### src/rtl/panda_fetch_buffer.sv
// Instruction-fetch front end: request/grant/response fetch, in-order prefetch FIFO,
// redirect flush with discard tracking. Optional macro PANDA_FETCH_BYPASS_EN adds an empty-FIFO bypass.
module panda_fetch_buffer #(
  parameter int          DEPTH     = 2,
  parameter logic [31:0] BOOT_ADDR = 32'h0000_0000
) (
  input  logic        clk_i,
  input  logic        rst_i,
  output logic        instr_req_o,
  output logic [31:0] instr_addr_o,
  input  logic        instr_gnt_i,
  input  logic        instr_rvalid_i,
  input  logic [31:0] instr_rdata_i,
  input  logic        redirect_i,
  input  logic [31:0] redirect_target_i,
  output logic        if_valid_o,
  input  logic        if_ready_i,
  output logic [31:0] if_instr_o,
  output logic [31:0] if_pc_o
);

  localparam int AW = $clog2(DEPTH);
  localparam int CW = AW + 1;
  localparam logic [CW:0] LP_DEPTH = DEPTH[CW:0];

  logic          r_run;
  logic [31:0]   r_fetch_pc;
  logic [31:0]   r_resp_pc;
  logic [31:0]   r_stale_addr;
  logic          r_stale;
  logic [CW-1:0] r_out_cnt;
  logic [CW-1:0] r_disc_cnt;
  logic [CW-1:0] r_count;
  logic [AW-1:0] r_wr_ptr;
  logic [AW-1:0] r_rd_ptr;
  logic [31:0]   r_mem_instr [DEPTH];
  logic [31:0]   r_mem_pc    [DEPTH];

  logic [CW:0]   w_sum;
  logic          w_req;
  logic [31:0]   w_addr;
  logic [31:0]   w_target;
  logic          w_gnt_fire;
  logic          w_rv_keep;
  logic          w_rv_drop;
  logic          w_fifo_empty;
  logic          w_bypass;
  logic          w_valid;
  logic          w_hs;
  logic          w_pop;
  logic          w_push;
  logic [CW-1:0] w_gnt_inc;
  logic [CW-1:0] w_rv_dec;
  logic [CW-1:0] w_push_inc;
  logic [CW-1:0] w_pop_dec;

  // Outstanding + buffered + to-be-discarded words never exceed DEPTH, so a
  // granted fetch always has a FIFO slot waiting for it.
  assign w_sum    = {1'b0, r_out_cnt} + {1'b0, r_count} + {1'b0, r_disc_cnt};
  assign w_req    = r_run & (r_stale | (w_sum < LP_DEPTH));
  assign w_addr   = r_stale ? r_stale_addr : r_fetch_pc;
  assign w_target = redirect_target_i & 32'hFFFF_FFFC;

  assign instr_req_o  = w_req;
  assign instr_addr_o = w_addr;

  assign w_gnt_fire   = w_req & instr_gnt_i;
  assign w_rv_drop    = instr_rvalid_i & (r_disc_cnt != '0);
  assign w_rv_keep    = instr_rvalid_i & (r_disc_cnt == '0);
  assign w_fifo_empty = (r_count == '0);

`ifdef PANDA_FETCH_BYPASS_EN
  assign w_bypass = w_fifo_empty & w_rv_keep & ~redirect_i;
  assign w_push   = w_rv_keep & ~redirect_i & ~(w_bypass & if_ready_i);
`else
  assign w_bypass = 1'b0;
  assign w_push   = w_rv_keep & ~redirect_i;
`endif

  // Decode handshake: a word transfers in any cycle with if_valid_o & if_ready_i;
  // if_valid_o never waits on if_ready_i, and a redirect does not cancel it.
  assign w_valid = ~w_fifo_empty | w_bypass;
  assign w_hs    = w_valid & if_ready_i;
  assign w_pop   = w_hs & ~w_fifo_empty;

  assign w_gnt_inc  = {{(CW-1){1'b0}}, w_gnt_fire};
  assign w_rv_dec   = {{(CW-1){1'b0}}, instr_rvalid_i};
  assign w_push_inc = {{(CW-1){1'b0}}, w_push};
  assign w_pop_dec  = {{(CW-1){1'b0}}, w_pop};

  assign if_valid_o = w_valid;

`ifdef PANDA_FETCH_BYPASS_EN
  always_comb begin
    if_instr_o = '0;
    if_pc_o    = '0;
    if (w_bypass) begin
      if_instr_o = instr_rdata_i;
      if_pc_o    = r_resp_pc;
    end else if (!w_fifo_empty) begin
      if_instr_o = r_mem_instr[r_rd_ptr];
      if_pc_o    = r_mem_pc[r_rd_ptr];
    end
  end
`else
  always_comb begin
    if_instr_o = '0;
    if_pc_o    = '0;
    if (!w_fifo_empty) begin
      if_instr_o = r_mem_instr[r_rd_ptr];
      if_pc_o    = r_mem_pc[r_rd_ptr];
    end
  end
`endif

  always_ff @(posedge clk_i or posedge rst_i) begin
    if (rst_i) begin
      r_run        <= 1'b0;
      r_fetch_pc   <= BOOT_ADDR;
      r_resp_pc    <= BOOT_ADDR;
      r_stale_addr <= '0;
      r_stale      <= 1'b0;
      r_out_cnt    <= '0;
      r_disc_cnt   <= '0;
    end else begin
      r_run <= 1'b1;
      if (redirect_i) begin
        // Everything granted so far, including a grant in this very cycle,
        // belongs to the old path and must be dropped when it returns.
        r_disc_cnt <= r_disc_cnt + r_out_cnt + w_gnt_inc - w_rv_dec;
        r_out_cnt  <= '0;
        r_fetch_pc <= w_target;
        r_resp_pc  <= w_target;
        r_stale    <= w_req & ~instr_gnt_i;
        r_stale_addr <= w_addr;
      end else begin
        if (w_gnt_fire && r_stale) begin
          r_stale    <= 1'b0;
          r_disc_cnt <= r_disc_cnt + 1'b1 - {{(CW-1){1'b0}}, w_rv_drop};
        end else begin
          r_disc_cnt <= r_disc_cnt - {{(CW-1){1'b0}}, w_rv_drop};
        end
        if (w_gnt_fire && !r_stale) begin
          r_fetch_pc <= r_fetch_pc + 32'd4;
          r_out_cnt  <= r_out_cnt + 1'b1 - {{(CW-1){1'b0}}, w_rv_keep};
        end else begin
          r_out_cnt  <= r_out_cnt - {{(CW-1){1'b0}}, w_rv_keep};
        end
        if (w_rv_keep) begin
          r_resp_pc <= r_resp_pc + 32'd4;
        end
      end
    end
  end

  always_ff @(posedge clk_i or posedge rst_i) begin
    if (rst_i) begin
      r_count  <= '0;
      r_wr_ptr <= '0;
      r_rd_ptr <= '0;
    end else if (redirect_i) begin
      r_count  <= '0;
      r_wr_ptr <= '0;
      r_rd_ptr <= '0;
    end else begin
      r_count <= r_count + w_push_inc - w_pop_dec;
      if (w_push) begin
        r_wr_ptr <= r_wr_ptr + 1'b1;
      end
      if (w_pop) begin
        r_rd_ptr <= r_rd_ptr + 1'b1;
      end
    end
  end

  always_ff @(posedge clk_i or posedge rst_i) begin
    if (rst_i) begin
      for (int i = 0; i < DEPTH; i++) begin
        r_mem_instr[i] <= '0;
        r_mem_pc[i]    <= '0;
      end
    end else if (w_push) begin
      r_mem_instr[r_wr_ptr] <= instr_rdata_i;
      r_mem_pc[r_wr_ptr]    <= r_resp_pc;
    end
  end

endmodule

### config.mk
export PLATFORM = ihp-sg13g2
export DESIGN_NAME = panda_fetch_buffer
export DESIGN_NICKNAME = d
export VERILOG_FILES = /design/src/rtl/panda_fetch_buffer.sv
export SDC_FILE = /design/constraint.sdc
export NUM_CORES = 1
export LEC_CHECK = 0
export ABC_AREA = 1
export BUFFER_PORTS_ARGS = -buffer_cell sg13g2_buf_4
export CORE_UTILIZATION = 37
export DETAILED_ROUTE_END_ITERATION = 12
export PLACE_DENSITY_LB_ADDON = 0.12
export SYNTH_ARGS = -nofsm -noshare
export SYNTH_HDL_FRONTEND = slang
export SYNTH_SLANG_ARGS = --single-unit
### constraint.sdc
create_clock -name clk_i -period 3.9 [get_ports clk_i]
set_input_delay 0 -clock clk_i [delete_from_list [all_inputs] [get_ports clk_i]]
set_output_delay 0 -clock clk_i [all_outputs]
set_load 0.01 [all_outputs]
==> metrics.yaml, run 1 <==
status: "finished clean"
finalHoldViolCount: 0
r2r_setup_slack_ns: 0.84
syn_avg_cell_area_um2: 14.84
required_ns: 4.07
drive_above_1_share: 0.1338
p_per_area_nw_per_um2: 343.4
critPathBufInv: 0
pwr-share-comb: 0.247
rsz0062_at_grt: "no"
grt_use_total: 0.07656
power.switching_mw: 2.239
hold_path_class: "input port to flop"
grt_antenna_before_repair: 0
overflow: 0
grt_max_degree: 9
cpMaxStageDelayCell: "nand4_1"
switching_share: 0.2517
max_stage_delay_ns: 0.29
clock_skew_ns: 0.007450
row_count: 61
die_h_um: 269.7
viasPerCell: 5.842
clockPowerShare: 0.236
drv_fanout: 0
fmax_mhz: 326.4
hold_path_depth: 5
synth_seq_cells: 226
port_buffers: 163
p_int_mw: 6.655
vias: 9954
endpoint_kind: "flop"
drv_slew: 0
holdPathEnd: "r_fetch_pc[7]$_DFFE_PP0P_"
critPathTopFamily: "simple AND/OR/NAND/NOR gates"
boundaryPins: 168
drt-initial-drc-count: 433
r2r-end: "r_resp_pc[31]$_DFFE_PP0P_"
dpl-instance-area_um2: 23130
clock_latency_ns: 0.29
netlist_area_um2: 20370
p_leak_nw: 1926
tightest_slew_ns: 0.3699
wl_metal2_mm: 21.37
mostFrequentLayoutCells: "o21ai_1, nand2_1, dfrbpq_1"
ctsResizeCount: 0
wl_per_cell_um: 25.01
wl_mm: 42.61
postCtsSetupRepairBufs: 0
fin_nets: 1772
taps: 0
yosys_warnings: 1
cts.htree.levels: 3
dieArea_um2: 72720
setup_tns_ns: 0
synth_cells: 1373
seqPwrFrac: 0.517
ys_types: 28
period_minus_slack_ns: 3.063
worst-path-max-fanout: 6
antenna_left: 0
relSlewSlack: 0.8525
period_share: 0.7855
route.metal3.wl_mm: 20.81
clk_pin_slew_ns: 0.03
area_growth_pct: 27.14
cap_violations: 0
crit_chain: "nand3_1 -> nor3_2 -> nand4_1 -> nor3_2 -> nand4_1 -> nor3_2 -> nand4_1 -> nor3_2 -> nand4_1 -> nor3_2 -> nand3_1 -> nor2_2 -> nand2_2 -> nand2_2 -> nand2_2 -> nand2_2"
synthFlopType: "dfrbpq_1"
final_common_cell: "o21ai_1"
first_pass_iters: 4
finalSetupViolations: 0
clockBufferDepth: 3
die_width_um: 269.7
cts_inserted_buffers: 38
path_common_cell: "nor3_2"
total_power_mw: 8.896
vdd_drop_max_mv: 5.848
grt_pass1_wl_mm: 66.95
worstRegToRegCells: 16
worstReg2RegStart: "r_resp_pc[2]$_DFFE_PP0P_"
start_util: 0.3772
wl_metal4_um: 413
ys_seq_area_frac: 0.5435
place_hpwl_mm: 32.97
hold_start: "redirect_target_i[7]"
cts_tree: "done"
grt_pass1_vias: 10390
clock_sinks: 226
diodes: 0
root_buffer: "buf_8"
startpoint_type: "flop"
worst-setup-path-type: "flop to flop"
core_area_um2: 54010
drc: 0
fin_area_um2: 25900
crit_arrival_ns: 3.24
gp_congestion: 0.4947
holdWs_ns: 0.02367
[how the worst max path moves through the flow]
stage | cells past startpoint | endpoint | start
finish | 16 | r_resp_pc[31]$_DFFE_PP0P_ | r_resp_pc[2]$_DFFE_PP0P_
CTS | 16 | r_resp_pc[31]$_DFFE_PP0P_ | r_resp_pc[2]$_DFFE_PP0P_
detailed placement | 16 | r_resp_pc[31]$_DFFE_PP0P_ | r_resp_pc[2]$_DFFE_PP0P_
global placement | 16 | r_resp_pc[31]$_DFFE_PP0P_ | r_resp_pc[2]$_DFFE_PP0P_
global route | 16 | r_resp_pc[31]$_DFFE_PP0P_ | r_resp_pc[2]$_DFFE_PP0P_
floorplan | 19 | r_resp_pc[31]$_DFFE_PP0P_ | r_resp_pc[2]$_DFFE_PP0P_
[cells in the mapped netlist (all sizes together) (4+ instances only)]
| cell | n | area [um2] |
|---|---|---|
| a21oi | 106 | 961.6 |
| nand4 | 14 | 152.4 |
| o21ai | 298 | 2703 |
| nor3 | 19 | 230.4 |
| nand2 | 285 | 2083 |
| nor2 | 30 | 225.0 |
| nand3 | 38 | 344.7 |
| dfrbpq | 226 | 11070 |
| a22oi | 40 | 433.9 |
| xnor2 | 14 | 203.2 |
| buf | 91 | 714.9 |
| nor2b | 4 | 36.29 |
| inv | 196 | 1078 |
[layout make-up]
class | instances | area, um2
Clock buffer | 42 | 1709
Tie cell | 3 | 21.77
Fill cell | 3206 | 28110
Sequential cell | 226 | 11070
Multi-Input combinational cell | 858 | 7495
Inverter | 196 | 1080
Timing Repair Buffer | 379 | 4527
[cells by family after synthesis]
| kind of cell | synth area share |
|---|---|
| AOI/OAI and AO/OA | 0.2032 |
| and+or+nand+nor | 0.1540 |
| buffers and inverters | 0.08799 |
| DFF | 0.5435 |
| xor gates and xnor gates | 0.01069 |
| other | 0.0007125 |
[registers in the layout, summed over array words and instances (netlist names)]
register,cells
r_count,2
r_wr_ptr,1
r_rd_ptr,1
r_mem_pc,60
r_disc_cnt,2
r_stale_addr,32
r_stale,1
r_fetch_pc,30
r_resp_pc,30
r_run,1
r_mem_instr,64
r_out_cnt,2
[power groups by stage]
stage / clock (mW) / sequential [mW] / combinational (mW)
2_1_floorplan: 0 / 4.55 / 1.26
3_3_place_gp: 0 / 4.62 / 2.17
3_5_place_dp: 0 / 4.63 / 2.19
4_1_cts: 2.13 / 4.61 / 2.25
5_1_grt: 2.22 / 4.67 / 2.50
6_report: 2.10 / 4.60 / 2.20
[what timing repair did]
action                     CTS  global route
hold endpoints to repair   124             0
setup endpoints to repair    0             0
hold buffers                65             0
[routing by layer]
metal | vias up | share of wire | GRT usage
Metal3 | 79 | 0.49 | 0.1353
Metal2 | 4527 | 0.50 | 0.1741
Metal1 | 5342 | - | -
Metal4 | 6 | 0.0097 | 0
Metal5 | - | 0.00040 | 0
[worst reg2reg max path: cells and delay by family (launching register included)]
family | cells | stage delay (ns)
AND/OR/NAND/NOR | 16 | 2.74
flip-flops | 1 | 0.22
[metrics by stage]
step / cells / util / setup slack [ns]
finish: 1704 / 0.4796 / 0.8367
detailed placement: 1597 / 0.4283 / 0.9251
global placement: 1597 / 0.4283 / 0.9713
global route: 1704 / 0.4796 / 0.4722
floorplan: 1374 / - / 1.609
CTS: 1704 / 0.4796 / 0.8752
(Power assumes the default switching activity.)
==> run 2, diff against run 1 <==
==> constraint.sdc (replaced) <==
create_clock -name clk_i -period 3 [get_ports clk_i]
set_input_delay 0 -clock clk_i [delete_from_list [all_inputs] [get_ports clk_i]]
set_output_delay 0 -clock clk_i [all_outputs]
set_load 0.01 [all_outputs]
==> run 2 against run 1 <==
Setup slack lost 0.51 ns; register-to-register slack worse by 0.51 ns; non-clock buffer count increased by 11; total power increased by 31%; clock skew increased by 0.0014 ns; combinational power up 32%; global-route usage grew 0.27 points; hold slack improved by 0.015 ns; highest routed layer is now Metal4; final area increased by 0.29%; maximum frequency rose by 15%; count of clock-buffer cells in the layout did not move; sequential share of layout area decreased by 0.13 points.
==> metrics.yaml, run 2 (synthesis results as in run 1) <==
drt-initial-drc-count: 460  # +6.2%
grt_pass1_wl_mm: 68.72  # +2.6%
cts.htree.levels: 3  # unchanged
period_share: 0.8912  # +0.1058
cts_tree: "done"
startpoint_type: "flop"
row_count: 61  # unchanged
boundaryPins: 168  # unchanged
die_width_um: 269.7  # unchanged
rsz0062_at_grt: "no"
finalHoldViolCount: 0  # unchanged
vias: 10160  # +2.0%
endpoint_kind: "flop"
max_stage_delay_ns: 0.22  # -0.07 ns
tightest_slew_ns: 0.4584  # +0.08846 ns
taps: 0  # unchanged
wl_mm: 44.19  # +3.7%
p_per_area_nw_per_um2: 447.6  # +30%
finalSetupViolations: 0  # unchanged
first_pass_iters: 4  # unchanged
ctsResizeCount: 0  # unchanged
clk_pin_slew_ns: 0.03  # about the same
clockBufferDepth: 3  # unchanged
fmax_mhz: 374.0  # +15%
grt_use_total: 0.07927  # +0.002710
wl_metal4_um: 743  # +80%
viasPerCell: 5.922  # +1.4%
cpMaxStageDelayCell: "nand4_1"
drive_above_1_share: 0.1347  # +0.0008911
r2r_setup_slack_ns: 0.33  # -0.51 ns
drv_slew: 0  # unchanged
startpoint: "r_fetch_pc[2]$_DFFE_PP0P_"
worst-path-max-fanout: 4  # -2
final_common_cell: "o21ai_1"
cap_violations: 0  # unchanged
place_hpwl_mm: 33.77  # +2.4%
status: "finished clean"
drv_fanout: 0  # unchanged
fin_nets: 1783  # +0.62%
crit_chain: "nand2_1 -> nor3_2 -> nand4_1 -> nor3_1 -> nand4_1 -> nor3_2 -> nand4_1 -> nor3_2 -> nand3_1 -> nor3_1 -> nand3_1 -> nor3_1 -> nand3_1 -> nand2_1 -> a21oi_1"
overflow: 0  # unchanged
total_power_mw: 11.63  # +31%
required_ns: 3.15  # -0.92 ns
top_register: "r_mem_instr"
setup_tns_ns: 0  # unchanged
antenna_left: 0  # unchanged
port_buffers: 163  # unchanged
core_area_um2: 54010  # unchanged
clock_latency_ns: 0.29  # about the same
endpoint: "r_fetch_pc[31]$_DFFE_PP0P_"
wl_metal2_mm: 21.76  # +1.9%
vdd_drop_max_mv: 8.177  # +40%
hold_path_class: "input port to flop"
gp_congestion: 0.4944  # about the same
area_growth_pct: 27.52
drc: 0  # unchanged
grt_max_degree: 9  # unchanged
diodes: 0  # unchanged
fillers: 3223  # +0.53%
route.metal3.wl_mm: 21.69  # +4.2%
start_util: 0.3772  # unchanged
worstRegToRegCells: 15  # -1
clock_sinks: 226  # unchanged
die_h_um: 269.7  # unchanged
p_leak_nw: 1916  # -0.52%
worstReg2RegStart: "r_fetch_pc[2]$_DFFE_PP0P_"
r2r-end: "r_fetch_pc[31]$_DFFE_PP0P_"
root_buffer: "buf_8"
reg_top3: "r_mem_instr (64), r_mem_pc (60), r_stale_addr (32)"
relSlewSlack: 0.8172  # -0.03528
wl_per_cell_um: 25.77  # +3.0%
period_minus_slack_ns: 2.674  # -0.3896 ns
crit_arrival_ns: 2.82  # -0.42 ns
worst-setup-path-type: "flop to flop"
cts_inserted_buffers: 38  # unchanged
mostFrequentLayoutCells: "o21ai_1, nand2_1, dfrbpq_1"
grt_antenna_before_repair: 0  # unchanged
grt_pass1_vias: 10510  # +1.2%
clock_skew_ns: 0.008898  # +0.001448 ns
largest_register_ffs: 64  # unchanged
dieArea_um2: 72720  # unchanged
## run 2: cell count changes in the layout (fill, tap and decap cells not counted), sizes merged
cell         previous run  this run
buf                   356       368
dlygate4sd3            65        64
## run 2: stage by stage
step                      instances  hold slack [ns]  worst slack [ns]  instance area [um2]    util
after global routing           1715          0.05160           0.03148                25980  0.4810
after global placement         1606           0.1935            0.4543                23200  0.4296
after detailed placement       1606           0.1981            0.3396                23200  0.4296
after CTS                      1711         0.001142            0.2979                25940  0.4803
final                          1715          0.03910            0.3263                25980  0.4810
after floorplan                1374          0.09939            0.7091                20380       -
## run 2: critical path, delay by kind of cell (launching register included)
family | cells | cell delay (ns)
simple gates | 14 | 2.26
flops | 1 | 0.21
compound gates | 1 | 0.06
## run 2: metal layers
metal / GRT usage / vias up / part of all wire
Metal1: - / 5358 / -
Metal2: 0.1783 / 4664 / 0.49
Metal4: 0.0008855 / 0 / 0.017
Metal3: 0.1410 / 134 / 0.49
Metal5: 0 / - / 0
## run 2: worst min-delay path by stage
stage | from | to | slack (ns) | depth (start not counted)
2_1_floorplan | redirect_target_i[10] | r_fetch_pc[10]$_DFFE_PP0P_ | 0.1 | 2
3_3_place_gp | redirect_target_i[11] | r_fetch_pc[11]$_DFFE_PP0P_ | 0.19 | 3
3_5_place_dp | instr_rdata_i[29] | r_mem_instr[61]$_DFFE_PP0P_ | 0.20 | 3
4_1_cts | rst_i | r_stale_addr[28]$_DFFE_PP0P_ | 0.001 | 2
5_1_grt | instr_gnt_i | r_stale$_DFFE_PP0P_ | 0.05 | 4
6_report | instr_gnt_i | r_stale$_DFFE_PP0P_ | 0.04 | 4
## run 2: power by group
| part | internal (mW) | switching [mW] | total, mW |
|---|---|---|---|
| sequential | 5.59 | 0.388 | 5.98 |
| combinational | 1.25 | 1.64 | 2.90 |
| clock | 1.81 | 0.934 | 2.75 |
| total | 8.66 | 2.97 | 11.6 |
## run 2: repair_timing
| item | 4_1_cts | 5_1_grt |
|---|---|---|
| setup buffers | 0 | 3 |
| endpoints found under the hold margin | 122 | 1 |
| hold buffers | 63 | 1 |
| setup endpoints to repair | 0 | 1 |
## run 2: area by class of cell
cell class / count / area [um2] / share of cell area
Tie cell: 3 / 21.77 / 0.0008380
Inverter: 196 / 1080 / 0.04155
Sequential cell: 226 / 11070 / 0.4261
Clock buffer: 42 / 1709 / 0.06579
Multi-Input combinational cell: 858 / 7495 / 0.2885
Timing Repair Buffer: 390 / 4603 / 0.1772
==> run 3, diff against run 2 <==
--- a/config.mk
+++ b/config.mk
@@ -7,6 +7,7 @@
 export LEC_CHECK = 0
 export ABC_AREA = 1
 export BUFFER_PORTS_ARGS = -buffer_cell sg13g2_buf_4
+export CAP_MARGIN = 20
 export CORE_UTILIZATION = 37
 export DETAILED_ROUTE_END_ITERATION = 12
 export PLACE_DENSITY_LB_ADDON = 0.12
==> constraint.sdc (replaced) <==
create_clock -name clk_i -period 3.4 [get_ports clk_i]
set_input_delay 0 -clock clk_i [delete_from_list [all_inputs] [get_ports clk_i]]
set_output_delay 0 -clock clk_i [all_outputs]
set_load 0.01 [all_outputs]
==> run 3 against run 2 <==
Via count unchanged; total power down 12%; clock skew down 0.0011 ns; wire length up 0.29%; non-clock buffer count down 9; utilization down 0.077 points; die area unchanged; critical path depth up 2; clock power down 12%; sequential cell count unchanged.
==> metrics.yaml, run 3 (synthesis results as in run 1) <==
mostFrequentLayoutCells: "o21ai_1, nand2_1, dfrbpq_1"
core_area_um2: 54010  # unchanged
place_hpwl_mm: 33.88  # +0.33%
fillers: 3173  # -1.6%
p_per_area_nw_per_um2: 395.3  # -12%
cap_violations: 0  # unchanged
drt-initial-drc-count: 404  # -12%
worstRegToRegCells: 17  # +2
final_common_cell: "o21ai_1"
grt_antenna_before_repair: 0  # unchanged
top_register: "r_mem_instr"
clock_latency_ns: 0.29  # about the same
hold_path_class: "input port to flop"
cpMaxStageDelayCell: "nand4_1"
status: "finished clean"
cp.depth: 17  # +2
r2r-end: "r_resp_pc[31]$_DFFE_PP0P_"
boundaryPins: 168  # unchanged
worst-setup-path-type: "flop to flop"
taps: 0  # unchanged
wl_per_cell_um: 25.98  # +0.81%
drc: 0  # unchanged
drv_slew: 0  # unchanged
start_util: 0.3772  # unchanged
grt_use_total: 0.07920  # about the same
vdd_drop_max_mv: 8.846  # +8.2%
first_pass_iters: 4  # unchanged
drv_fanout: 0  # unchanged
port_buffers: 163  # unchanged
area_growth_pct: 27.31
crit_chain: "nand3_1 -> nor3_2 -> nand4_1 -> nor3_2 -> nand4_1 -> nor3_2 -> nand4_1 -> buf_2 -> nor3_2 -> nand4_1 -> nor3_2 -> nand3_1 -> nor2_2 -> nand2_2 -> nand2_2 -> nand2_2 -> nand2_2"
tightest_slew_ns: 0.3533  # -0.1051 ns
diodes: 0  # unchanged
hold_start: "instr_rvalid_i"
wl_mm: 44.32  # +0.29%
fin_area_um2: 25940  # -0.16%
gp_congestion: 0.4912  # -0.65%
crit_arrival_ns: 3.21  # +0.39 ns
root_buffer: "buf_8"
startpoint: "r_resp_pc[2]$_DFFE_PP0P_"
relSlewSlack: 0.8591  # +0.04191
dieArea_um2: 72720  # unchanged
ctsResizeCount: 0  # unchanged
clock_sinks: 226  # unchanged
row_count: 61  # unchanged
grt_pass1_vias: 10590  # +0.76%
cts.htree.levels: 3  # unchanged
r2r_setup_slack_ns: 0.36  # +0.04 ns
period_share: 0.8932  # +0.001969
startpoint_type: "flop"
cts_inserted_buffers: 38  # unchanged
grt_max_degree: 9  # unchanged
fmax_mhz: 329.3  # -12%
antenna_left: 0  # unchanged
dpl-instance-area_um2: 23110  # -0.39%
reg_top3: "r_mem_instr (64), r_mem_pc (60), r_stale_addr (32)"
drive_above_1_share: 0.1342  # -0.0004618
required_ns: 3.58  # +0.43 ns
clock_skew_ns: 0.007845  # -0.001053 ns
cts_tree: "done"
viasPerCell: 5.953  # +0.53%
finalSetupViolations: 0  # unchanged
critPathTopFamily: "simple AND/OR/NAND/NOR gates"
overflow: 0  # unchanged
endpoint: "r_resp_pc[31]$_DFFE_PP0P_"
die_h_um: 269.7  # unchanged
max_stage_delay_ns: 0.31  # +0.09 ns
p_leak_nw: 1930  # +0.77%
period_minus_slack_ns: 3.037  # +0.3632 ns
clk_pin_slew_ns: 0.03  # about the same
setup_tns_ns: 0  # unchanged
worst-path-max-fanout: 6  # +2
grt_pass1_wl_mm: 68.97  # +0.36%
fin_nets: 1774  # -0.50%
finalHoldViolCount: 0  # unchanged
path_common_cell: "nor3_2"
endpoint_kind: "flop"
clockBufferDepth: 3  # unchanged
vias: 10160  # unchanged
critPathBufInv: 1  # +1
die_width_um: 269.7  # unchanged
rsz0062_at_grt: "no"
largest_register_ffs: 64  # unchanged
worstReg2RegStart: "r_resp_pc[2]$_DFFE_PP0P_"
==> run 3: cell count changes in the layout (fill, tap and decap cells not counted), sizes merged <==
cell / previous run / this run
buf: 368 / 356
dlygate4sd3: 64 / 67
==> run 3: worst min-delay path by stage <==
stage | endpoint | slack [ns] | cells past startpoint
after floorplan | r_fetch_pc[10]$_DFFE_PP0P_ | 0.1 | 2
after global placement | r_fetch_pc[11]$_DFFE_PP0P_ | 0.19 | 3
after detailed placement | r_mem_instr[25]$_DFFE_PP0P_ | 0.20 | 3
after global routing | r_disc_cnt[1]$_DFF_PP0_ | 0.11 | 6
final | r_disc_cnt[1]$_DFF_PP0_ | 0.09 | 6
after CTS | r_stale_addr[28]$_DFFE_PP0P_ | 0.00003 | 2
==> run 3: layout make-up <==
type	count	area (um2)	area share
sequential	226	11070	0.4268
multi-input combinational	858	7495	0.2890
timing repair buffer	381	4561	0.1759
clock buffer	42	1709	0.06589
inverter	196	1080	0.04162
tie	3	21.77	0.0008394
==> run 3: routing by layer <==
| metal | wire [um] | track usage | vias up |
|---|---|---|---|
| Metal3 | 21800 | 0.1405 | 140 |
| Metal1 | - | - | 5352 |
| Metal4 | 733 | 0.001063 | 2 |
| Metal2 | 21780 | 0.1783 | 4662 |
| Metal5 | 7 | 0 | - |
==> run 3: worst min-delay path: stages <==
cell and delay (ns):
buf_4 0.07, nor2_1 0.05, nand2_1 0.04, a21oi_1 0.06, o21ai_1 0.09, o21ai_1 0.04
==> run 3: metrics by stage <==
step           hold slack (ns)  cells  power [mW]  setup WS, ns  utilization
2_1_floorplan          0.09939   1374       6.658         1.109            -
3_3_place_gp            0.1934   1594       7.803        0.5094       0.4279
3_5_place_dp            0.1960   1594       7.836        0.4155       0.4279
4_1_cts             0.00003483   1702       10.33        0.3793       0.4795
5_1_grt                 0.1059   1706       10.79       0.02399       0.4802
6_report               0.09477   1706       10.25        0.3631       0.4802
==> run 3: timing repair <==
item	4_1_cts	5_1_grt
endpoints found under the setup margin	0	3
endpoints found under the hold margin	123	1
hold buffers	66	1
setup buffers	0	3
==> run 3: where the power goes <==
part	internal, mW	total [mW]	switching (mW)
Combinational	1.10	2.55	1.45
Sequential	4.93	5.28	0.345
Clock	1.60	2.42	0.821
